**config.mk**
```make
export PLATFORM = asap7
export DESIGN_NAME = multi_cycle_microprocessor
export DESIGN_NICKNAME = d
export VERILOG_FILES = /design/src/rtl/mcm_pkg.sv /design/src/rtl/mcm_regfile.sv /design/src/rtl/multi_cycle_microprocessor.sv
export SDC_FILE = /design/constraint.sdc
export NUM_CORES = 2
export LEC_CHECK = 0
export ABC_CLOCK_PERIOD_IN_PS = 9960
export BUFFER_PORTS_ARGS = -buffer_cell BUFx2_ASAP7_75t_R
export CAP_MARGIN = 0
export CORE_ASPECT_RATIO = 1.75
export CORE_MARGIN = 1
export CORE_UTILIZATION = 69
export CORNER = WC
export CTS_CLUSTER_SIZE = 10
export DETAILED_ROUTE_END_ITERATION = 12
export PLACE_DENSITY = 0.88
export SYNTH_ARGS = -nofsm -noshare
export SYNTH_HDL_FRONTEND = slang
export SYNTH_HIERARCHICAL = 1
export SYNTH_MINIMUM_KEEP_SIZE = 0
export SYNTH_SLANG_ARGS = --single-unit
```
**constraint.sdc**
```tcl
# times in ps, capacitances in fF
create_clock -name clk -period 9960 [get_ports clk]
set_clock_uncertainty 20 [all_clocks]
set_input_delay 498 -clock clk [delete_from_list [all_inputs] [get_ports clk]]
set_output_delay 498 -clock clk [all_outputs]
set_load 5 [all_outputs]
```
**src/rtl/mcm_pkg.sv**
```systemverilog
// Shared ISA encodings, FSM states and ALU operation codes for the multi-cycle core.
package mcm_pkg;

  localparam logic [5:0] OP_RTYPE = 6'h00;
  localparam logic [5:0] OP_J     = 6'h02;
  localparam logic [5:0] OP_BEQ   = 6'h04;
  localparam logic [5:0] OP_ADDI  = 6'h08;
  localparam logic [5:0] OP_LW    = 6'h23;
  localparam logic [5:0] OP_SW    = 6'h2B;

  localparam logic [5:0] FN_ADD = 6'h20;
  localparam logic [5:0] FN_SUB = 6'h22;
  localparam logic [5:0] FN_AND = 6'h24;
  localparam logic [5:0] FN_OR  = 6'h25;
  localparam logic [5:0] FN_SLT = 6'h2A;

  typedef enum logic [3:0] {
    FETCH, DECODE, EXEC, MEM_RD, MEM_WR, WB_ALU, WB_MEM, BRANCH, JUMP, TRAP
  } state_e;

  typedef enum logic [2:0] {
    ALU_ADD, ALU_SUB, ALU_AND, ALU_OR, ALU_SLT
  } alu_op_e;

  function automatic logic funct_legal(input logic [5:0] fn);
    return (fn == FN_ADD) || (fn == FN_SUB) || (fn == FN_AND) ||
           (fn == FN_OR)  || (fn == FN_SLT);
  endfunction

  function automatic alu_op_e funct_to_alu(input logic [5:0] fn);
    alu_op_e op;
    case (fn)
      FN_SUB:  op = ALU_SUB;
      FN_AND:  op = ALU_AND;
      FN_OR:   op = ALU_OR;
      FN_SLT:  op = ALU_SLT;
      default: op = ALU_ADD;
    endcase
    return op;
  endfunction

endpackage

```
**src/rtl/mcm_regfile.sv**
```systemverilog
// Register file: two combinational read ports, one synchronous write port.
// Register 0 always reads zero and ignores writes.
module mcm_regfile #(
  parameter int NUM_REGS = 32,
  localparam int IDX_W = $clog2(NUM_REGS)
) (
  input  logic             clk,
  input  logic             rst,
  input  logic             we_i,
  input  logic [IDX_W-1:0] waddr_i,
  input  logic [31:0]      wdata_i,
  input  logic [IDX_W-1:0] raddr_a_i,
  output logic [31:0]      rdata_a_o,
  input  logic [IDX_W-1:0] raddr_b_i,
  output logic [31:0]      rdata_b_o
);

  logic [31:0] regs_q [NUM_REGS];

  always_ff @(posedge clk or posedge rst) begin
    if (rst) begin
      for (int i = 0; i < NUM_REGS; i++) begin
        regs_q[i] <= '0;
      end
    end else if (we_i && (waddr_i != '0)) begin
      regs_q[waddr_i] <= wdata_i;
    end
  end

  assign rdata_a_o = (raddr_a_i == '0) ? 32'd0 : regs_q[raddr_a_i];
  assign rdata_b_o = (raddr_b_i == '0) ? 32'd0 : regs_q[raddr_b_i];

endmodule

```
**src/rtl/multi_cycle_microprocessor.sv**
```systemverilog
// Multi-cycle MIPS-subset core: one req/ready memory port for fetch and data,
// a shared ALU sequenced by a fetch/decode/execute/memory/writeback FSM.
module multi_cycle_microprocessor
  import mcm_pkg::*;
#(
  parameter int              ADDR_W   = 8,
  parameter int              NUM_REGS = 32,
  parameter logic [ADDR_W-1:0] RESET_PC = '0
) (
  input  logic              clk,
  input  logic              rst,
  output logic              mem_req,
  output logic              mem_we,
  output logic [ADDR_W-1:0] mem_addr,
  output logic [31:0]       mem_wdata,
  input  logic [31:0]       mem_rdata,
  input  logic              mem_ready,
  output logic [31:0]       processor_out,
  output logic              retire,
  output logic              trap
);

  localparam int IDX_W = $clog2(NUM_REGS);

  state_e            state_q, state_d;
  logic [ADDR_W-1:0] pc_q, pc_d;
  logic [31:0]       ir_q, ir_d;
  logic [31:0]       a_q, a_d;
  logic [31:0]       b_q, b_d;
  logic [31:0]       aluout_q, aluout_d;
  logic [31:0]       mdr_q, mdr_d;
  logic [31:0]       pout_q, pout_d;
  logic              retire_q, retire_d;
  logic              trap_q, trap_d;

  logic [5:0]        opcode, funct;
  logic [IDX_W-1:0]  rs_idx, rt_idx, rd_idx;
  logic [31:0]       imm_sext, pc_ext;
  logic [31:0]       rf_a, rf_b;
  logic              rf_we;
  logic [IDX_W-1:0]  rf_waddr;
  logic [31:0]       rf_wdata;

  logic [31:0]       alu_a, alu_b, alu_y;
  alu_op_e           alu_op;

  logic              req_c, we_c;
  logic [ADDR_W-1:0] addr_c;

  assign opcode   = ir_q[31:26];
  assign funct    = ir_q[5:0];
  assign rs_idx   = ir_q[21 +: IDX_W];
  assign rt_idx   = ir_q[16 +: IDX_W];
  assign rd_idx   = ir_q[11 +: IDX_W];
  assign imm_sext = {{16{ir_q[15]}}, ir_q[15:0]};
  assign pc_ext   = 32'(pc_q);

  mcm_regfile #(.NUM_REGS(NUM_REGS)) u_regfile (
    .clk       (clk),
    .rst       (rst),
    .we_i      (rf_we),
    .waddr_i   (rf_waddr),
    .wdata_i   (rf_wdata),
    .raddr_a_i (rs_idx),
    .rdata_a_o (rf_a),
    .raddr_b_i (rt_idx),
    .rdata_b_o (rf_b)
  );

  always_comb begin
    case (alu_op)
      ALU_SUB: alu_y = alu_a - alu_b;
      ALU_AND: alu_y = alu_a & alu_b;
      ALU_OR:  alu_y = alu_a | alu_b;
      ALU_SLT: alu_y = ($signed(alu_a) < $signed(alu_b)) ? 32'd1 : 32'd0;
      default: alu_y = alu_a + alu_b;
    endcase
  end

  always_comb begin
    state_d  = state_q;
    pc_d     = pc_q;
    ir_d     = ir_q;
    a_d      = a_q;
    b_d      = b_q;
    aluout_d = aluout_q;
    mdr_d    = mdr_q;
    pout_d   = pout_q;
    retire_d = 1'b0;
    trap_d   = trap_q;
    alu_a    = pc_ext;
    alu_b    = 32'd4;
    alu_op   = ALU_ADD;
    req_c    = 1'b0;
    we_c     = 1'b0;
    addr_c   = pc_q;
    rf_we    = 1'b0;
    rf_waddr = rt_idx;
    rf_wdata = aluout_q;

    case (state_q)
      FETCH: begin
        req_c = 1'b1;
        if (mem_ready) begin
          ir_d    = mem_rdata;
          pc_d    = alu_y[ADDR_W-1:0];
          state_d = DECODE;
        end
      end
      DECODE: begin
        a_d      = rf_a;
        b_d      = rf_b;
        alu_b    = imm_sext << 2;
        aluout_d = alu_y;
        case (opcode)
          OP_RTYPE:              state_d = funct_legal(funct) ? EXEC : TRAP;
          OP_ADDI, OP_LW, OP_SW: state_d = EXEC;
          OP_BEQ:                state_d = BRANCH;
          OP_J:                  state_d = JUMP;
          default:               state_d = TRAP;
        endcase
        if (state_d == TRAP) trap_d = 1'b1;
      end
      EXEC: begin
        alu_a = a_q;
        if (opcode == OP_RTYPE) begin
          alu_b  = b_q;
          alu_op = funct_to_alu(funct);
        end else begin
          alu_b  = imm_sext;
        end
        aluout_d = alu_y;
        case (opcode)
          OP_LW:   state_d = MEM_RD;
          OP_SW:   state_d = MEM_WR;
          default: state_d = WB_ALU;
        endcase
      end
      MEM_RD: begin
        req_c  = 1'b1;
        addr_c = {aluout_q[ADDR_W-1:2], 2'b00};
        if (mem_ready) begin
          mdr_d   = mem_rdata;
          state_d = WB_MEM;
        end
      end
      MEM_WR: begin
        req_c  = 1'b1;
        we_c   = 1'b1;
        addr_c = {aluout_q[ADDR_W-1:2], 2'b00};
        if (mem_ready) begin
          retire_d = 1'b1;
          state_d  = FETCH;
        end
      end
      WB_ALU: begin
        rf_we    = 1'b1;
        rf_waddr = (opcode == OP_RTYPE) ? rd_idx : rt_idx;
        pout_d   = aluout_q;
        retire_d = 1'b1;
        state_d  = FETCH;
      end
      WB_MEM: begin
        rf_we    = 1'b1;
        rf_wdata = mdr_q;
        pout_d   = mdr_q;
        retire_d = 1'b1;
        state_d  = FETCH;
      end
      BRANCH: begin
        // equality test reuses the ALU as a subtractor
        alu_a  = a_q;
        alu_b  = b_q;
        alu_op = ALU_SUB;
        if (alu_y == 32'd0) pc_d = aluout_q[ADDR_W-1:0];
        retire_d = 1'b1;
        state_d  = FETCH;
      end
      JUMP: begin
        pc_d     = ADDR_W'({pc_ext[31:28], ir_q[25:0], 2'b00});
        retire_d = 1'b1;
        state_d  = FETCH;
      end
      TRAP: begin
        state_d = TRAP;
      end
      default: begin
        state_d = TRAP;
        trap_d  = 1'b1;
      end
    endcase
  end

  always_ff @(posedge clk or posedge rst) begin
    if (rst) begin
      state_q  <= FETCH;
      pc_q     <= RESET_PC;
      ir_q     <= '0;
      a_q      <= '0;
      b_q      <= '0;
      aluout_q <= '0;
      mdr_q    <= '0;
      pout_q   <= '0;
      retire_q <= 1'b0;
      trap_q   <= 1'b0;
    end else begin
      state_q  <= state_d;
      pc_q     <= pc_d;
      ir_q     <= ir_d;
      a_q      <= a_d;
      b_q      <= b_d;
      aluout_q <= aluout_d;
      mdr_q    <= mdr_d;
      pout_q   <= pout_d;
      retire_q <= retire_d;
      trap_q   <= trap_d;
    end
  end

  // reset kills an in-flight request without waiting for the next edge
  assign mem_req       = req_c & ~rst;
  assign mem_we        = we_c & ~rst;
  assign mem_addr      = addr_c;
  assign mem_wdata     = b_q;
  assign processor_out = pout_q;
  assign retire        = retire_q;
  assign trap          = trap_q;

endmodule

```
Word level (Yosys, flattened, before mapping) --
Index checks and enable logic that the tools add are counted. Widths: inputs -> output; s select.
Operators by class: bitwise operators 9, equal/unequal tests 29, $lt $le $gt $ge 5, multiplexer cells 42, reduce and logical (&&, ||, !) cells 27, add/subtract/negate cells 2
Operator list (count):
- $bwmux 1024 | 1
- $bmux 32 s5 | 2
- $mux 32 | 10
- $demux 32 s5 | 1
- $pmux 32 s4 | 1
- $pmux 32 s3 | 1
- $pmux 32 s2 | 1
- $eq 6x6->1 const B | 7
- $add 32x32->32 | 1
- $and 32x32->32 | 1
- $logic_not 32->1 | 1
- $lt 32x32->1 | 1
- $or 32x32->32 | 1
- $sub 32x32->32 | 1
- $mux 8 | 3
- $pmux 4 s6 | 1
- $pmux 8 s3 | 1
- $mux 4 | 5
- $ge 6x6->1 const B | 3
- $not 5->6 | 3
- $eq 4x3->1 const B | 4
- $pmux 4 s4 | 1
- $eq 4x4->1 const B | 3
- $pmux 3 s2 | 2
- other kinds (31) | 58
Word-level totals: bits in registers 1230, bits of input ports 35, word-level logic and storage cells 156

Longest topological paths before layout --
depth in word-level cells 11, gate-level depth with buffers 24

Hierarchy --
The synthesis kept the hierarchy.
Modules (own cells, without submodules):
- mcm_regfile | seq. area each 376.047 um^2, instances 1, area each 938.281 um^2, cells an instance 6914
- multi_cycle_microprocessor | seq. area each 78.090 um^2, instances 1, area each 259.524 um^2, cells an instance 1992

Worst setup path after synthesis --
No wires, ideal clock.
path kind input -> output, start point input rst, end point output mem_we, stages on the path 2, path slack 7699.5 ps, required time 9442.0 ps, arrival time 1742.5 ps, cell sequence INVx1 -> AND4x1
On the way: word-level cells in the longest chain between the ends 2
Ends and longest elaborated chain:
- start: declaration | line multi_cycle_microprocessor.sv:11 | input logic rst,
- $not 1->1 | line multi_cycle_microprocessor.sv:222 | assign mem_we = we_c & ~rst;
- $and 1x1->1 | line multi_cycle_microprocessor.sv:222
- end: declaration | line multi_cycle_microprocessor.sv:13 | output logic mem_we,
No other way between the ends.

Worst setup path in the final report --
start point register state_q[0], end point register pc_q[0]
On the way: word-level cells in the longest chain between the ends 9, elaborated cells between the ends (all ways) 27, those cells by class add/sub: 2; order compare: 1; eq/ne: 10; mux: 7; bitwise: 2; reduce/logical: 5
Ends and longest elaborated chain:
- start: declaration | line multi_cycle_microprocessor.sv:25 | state_e state_q, state_d;
- start signal: assignment | line multi_cycle_microprocessor.sv:207 | state_q <= state_d;
- $eq 4x3->1 / $eq 4x2->1 (equally long branches) | line multi_cycle_microprocessor.sv:101 | case (state_q)
- $reduce_or 2->1 (no line)
- $mux 32 | line multi_cycle_microprocessor.sv:101
- $lt 32x32->1 | line multi_cycle_microprocessor.sv:75 | ALU_SLT: alu_y = ($signed(alu_a) < $signed(alu_b)) ? 32'd1 : 32'd0;
- $mux 1 | line multi_cycle_microprocessor.sv:75
- $pmux 32 s4 | line multi_cycle_microprocessor.sv:71 | case (alu_op)
- $logic_not 32->1 | line multi_cycle_microprocessor.sv:175 | if (alu_y == 32'd0) pc_d = aluout_q[ADDR_W-1:0];
- $ne 2x2->1 (no line)
- $reduce_and 3->1 (no line)
- end signal: assignment | line multi_cycle_microprocessor.sv:208 | pc_q <= pc_d;
- end: declaration | line multi_cycle_microprocessor.sv:26 | logic [ADDR_W-1:0] pc_q, pc_d;
Several ways; a longest one is shown, not always the timed one. The select of a mux whose other input is x is not followed. A chain may end at the register's enable or synchronous reset.

==> flow_metrics.tcl <==
set metrics [dict create \
    cp_num_buf_inv 2 \
    ant_nets 0 \
    first_pass_iters 6 \
    htree_levels 4 \
    slew_headroom_pct -9.05 \
    violations "max-slew violations" \
    worstPathRequired_ps 10069 \
    final_area_sq_um 1290 \
    synth_cells 8906 \
    fin_tns_setup_ps 0 \
    start_util_pct 69.5 \
    dr_total_vias 96856 \
    cts_buffer_depth 4 \
    crit_slowest_cell "AND5x1" \
    numPortBuffers 110 \
    path_class "flip-flop to flip-flop" \
    crit_path_start_kind "flip-flop" \
    maxCapViolations 0 \
    max_freq_ghz 0.694 \
    wl_per_cell_microns 3.65 \
    die_y_microns 57.1 \
    cts_sinks 1198 \
    p_leak_nw 13800 \
    ir_drop_mv 0.455 \
    rsz0062_at_grt "false" \
    grt_max_degree 92 \
    finalNetCount 9724 \
    hold_viol 0 \
    numCtsBuffers 145 \
    power_density_nw_per_um2 658 \
    cts_resized 0 \
    min_path_type "flip-flop to flip-flop" \
    syn_area_per_cell_sq_um 0.134 \
    rows 203 \
    setup_viol 0 \
    synth_area_sq_um 1200 \
    drc_errors 0 \
    synthArstFlopShare_pct 100 \
    final.min_clock_period_ps 1441 \
    postCtsHoldBufs 0 \
    path_max_fanout 44 \
    grt_usage_pct 22.6 \
    core-area_sq_um 1720 \
    outcome "complete, but fails checks" \
    vias_per_cell 9.49 \
    post_dp_cell_area_sq_um 1220 \
    grt_overflow 0 \
    final_max_slew_viol_count 59 \
    die-width_microns 33.5 \
    clk_pin_slew_worst_paths_ps 16 \
    synth_flop_cell "DFFASRHQNx1" \
    drive_above_1_share_pct 33.4 \
    path_cells "BUFx2, XOR2x2, OR3x1, BUFx3, NOR2x1, OR3x1, NAND2x1, AND4x1, AND2x2, AO221x1, AO221x1, XNOR2x2, AOI221x1, AND4x1, AND5x1, NOR2x1, NOR3x1" \
    synth.distinct_cells 52 \
    ioPinCount 111 \
    endpoint_kind "flip-flop" \
    grt_pass1_vias 84918 \
    cts_setup_buffers 0 \
    routed_wl_microns 37300 \
    cts_root_buf "BUFx16f" \
    timing.final.crit_share_pct 14.5 \
    max_stage_delay_ps 159 \
    crit_arrival_ps 1550 \
    cts_tree "done" \
    gp_congestion 0.683 \
    area_growth_pct 7.42 \
    ys_warn_count 33 \
    first_iter_violations 3355 \
    synth-seq-cells 1198 \
    clkLatencyLatePin_ps 171 \
    place_hpwl_microns 23300 \
    grt_pass1_wl_microns 52800 \
    worst_pin_slew_ps 349 \
    cp_top_family "simple AND/OR/NAND/NOR gates" \
    ys_seq_area_share_pct 37.9 \
    n_antenna_cell 0 \
    dieArea_sq_um 1910 \
]
==> metrics by stage <==
stage	total power [mW]	util [%]	cells	hold slack (ps)	setup slack, ps
2_1_floorplan	0.604	-	10102	65.2	4540
3_3_place_gp	0.660	71.0	10048	68.7	8568
3_5_place_dp	0.668	71.0	10048	69.6	8554
4_1_cts	0.831	74.7	10201	70.0	8556
5_1_grt	0.860	74.7	10201	73.2	8492
6_report	0.847	74.7	10201	70.6	8519
==> final cells by class <==
type                       count  area, sq um
clock buffer                 150         63.4
tap                          508         14.8
clock inverter                 3        0.437
tie                         1198         52.4
fill                        8059          436
multi-input combinational   6218          647
timing repair buffer         320         27.6
sequential                  1198          454
inverter                     606         27.4
==> registers in the layout, indices dropped and copies added, names as in the netlist <==
name,cells
a_q,32
aluout_q,32
ir_q,32
mdr_q,32
mem_wdata,32
pc_q,8
processor_out,32
retire,1
state_q,4
trap,1
u_regfile/regs_q,992
==> worst reg2reg max path: stages (launching register included) <==
cell         delay [ps]
DFFASRHQNx1          83
BUFx2                79
XOR2x2               78
OR3x1                94
BUFx3               117
NOR2x1              145
OR3x1                83
NAND2x1              82
AND4x1               84
AND2x2               38
AO221x1              49
AO221x1              49
XNOR2x2              56
AOI221x1             36
AND4x1               57
AND5x1              159
NOR2x1               74
NOR3x1               26
==> layer usage <==
| metal | up-vias | part of all wire (%) | global-route usage, % | wire length (microns) |
|---|---|---|---|---|
| M1 | 31320 | - | - | - |
| M6 | 38 | 0.19 | 0.0942 | 70 |
| M4 | 2044 | 19 | 7.37 | 6970 |
| M5 | 85 | 8.9 | 12.3 | 3330 |
| M2 | 51356 | 21 | 43.3 | 7980 |
| M3 | 12013 | 50 | 48.0 | 18800 |
| M7 | - | 0.36 | 0.690 | 135 |
==> cell usage after synthesis (16+ instances only) <==
library cell  instances  area [sq um]
XNOR2x2              50          8.02
OA21x2             1314           134
OA22x2               17          2.48
OR2x2               110          9.62
OR3x1               211          18.5
BUFx2               736          53.7
OA211x2             785          91.6
AND4x1               49          5.00
AO32x1               18          2.10
INVx1               602          26.3
AO221x1              78          11.4
OAI21x1             135          15.7
AOI21x1              94          11.0
BUFx6f               16          2.33
NOR2x1               98          8.57
BUFx3               101          8.84
AO21x1              636          55.6
AND3x1              196          17.1
AOI221x1             84          17.1
AOI211x1             81          14.2
DFFASRHQNx1        1198           454
NAND2x1            1601           140
OR4x1                91          9.29
AOI22x1              41          5.98
MAJx2                65          8.53
AND2x2              254          22.2
OA31x2               33          7.22
AO31x2               40          9.33
NAND3x1              17          2.73
==> power by group <==
part	total (mW)	internal, mW	switching [mW]
registers	0.196	0.155	0.0388
clock network	0.162	0.114	0.0470
logic	0.488	0.218	0.261
==> final timing paths <==
check / from / endpoint / slack (ps) / cells past startpoint
worst max register to register: state_q[0] / pc_q[0] / 8519 / 17
min in group asynchronous: rst / mem_wdata[28] / 341 / 2
max in group asynchronous: rst / u_regfile/regs_q[944] / 8998 / 5
worst min-delay path: aluout_q[20] / aluout_q[20] / 71 / 1
worst max-delay path: state_q[0] / pc_q[0] / 8519 / 17
worst min register to register: aluout_q[20] / aluout_q[20] / 71 / 1
==> layout by cell type, fill, tap and decap left out, types with 132 or more instances in the layout <==
cell         instances
DFFASRHQNx1       1198
OA21x2            1314
AND2x2             254
AND3x1             196
TIEHIx1           1198
BUFx2              199
NAND2x1           1601
BUFx24             132
OAI21x1            135
OA211x2            785
OR3x1              211
AO21x1             636
INVx1              582
==> logic make-up after synthesis <==
group / Yosys count / synth area share (%)
xor gates and xnor gates: 59 / 0.792
and+or+nand+nor: 2670 / 19.9
other: 2 / 0.00730
adders and majority gates: 67 / 0.746
buffers and inverters: 1488 / 8.09
DFF: 1198 / 37.9
AOI/OAI and AO/OA: 3422 / 32.5
(Power assumes the default switching activity.)
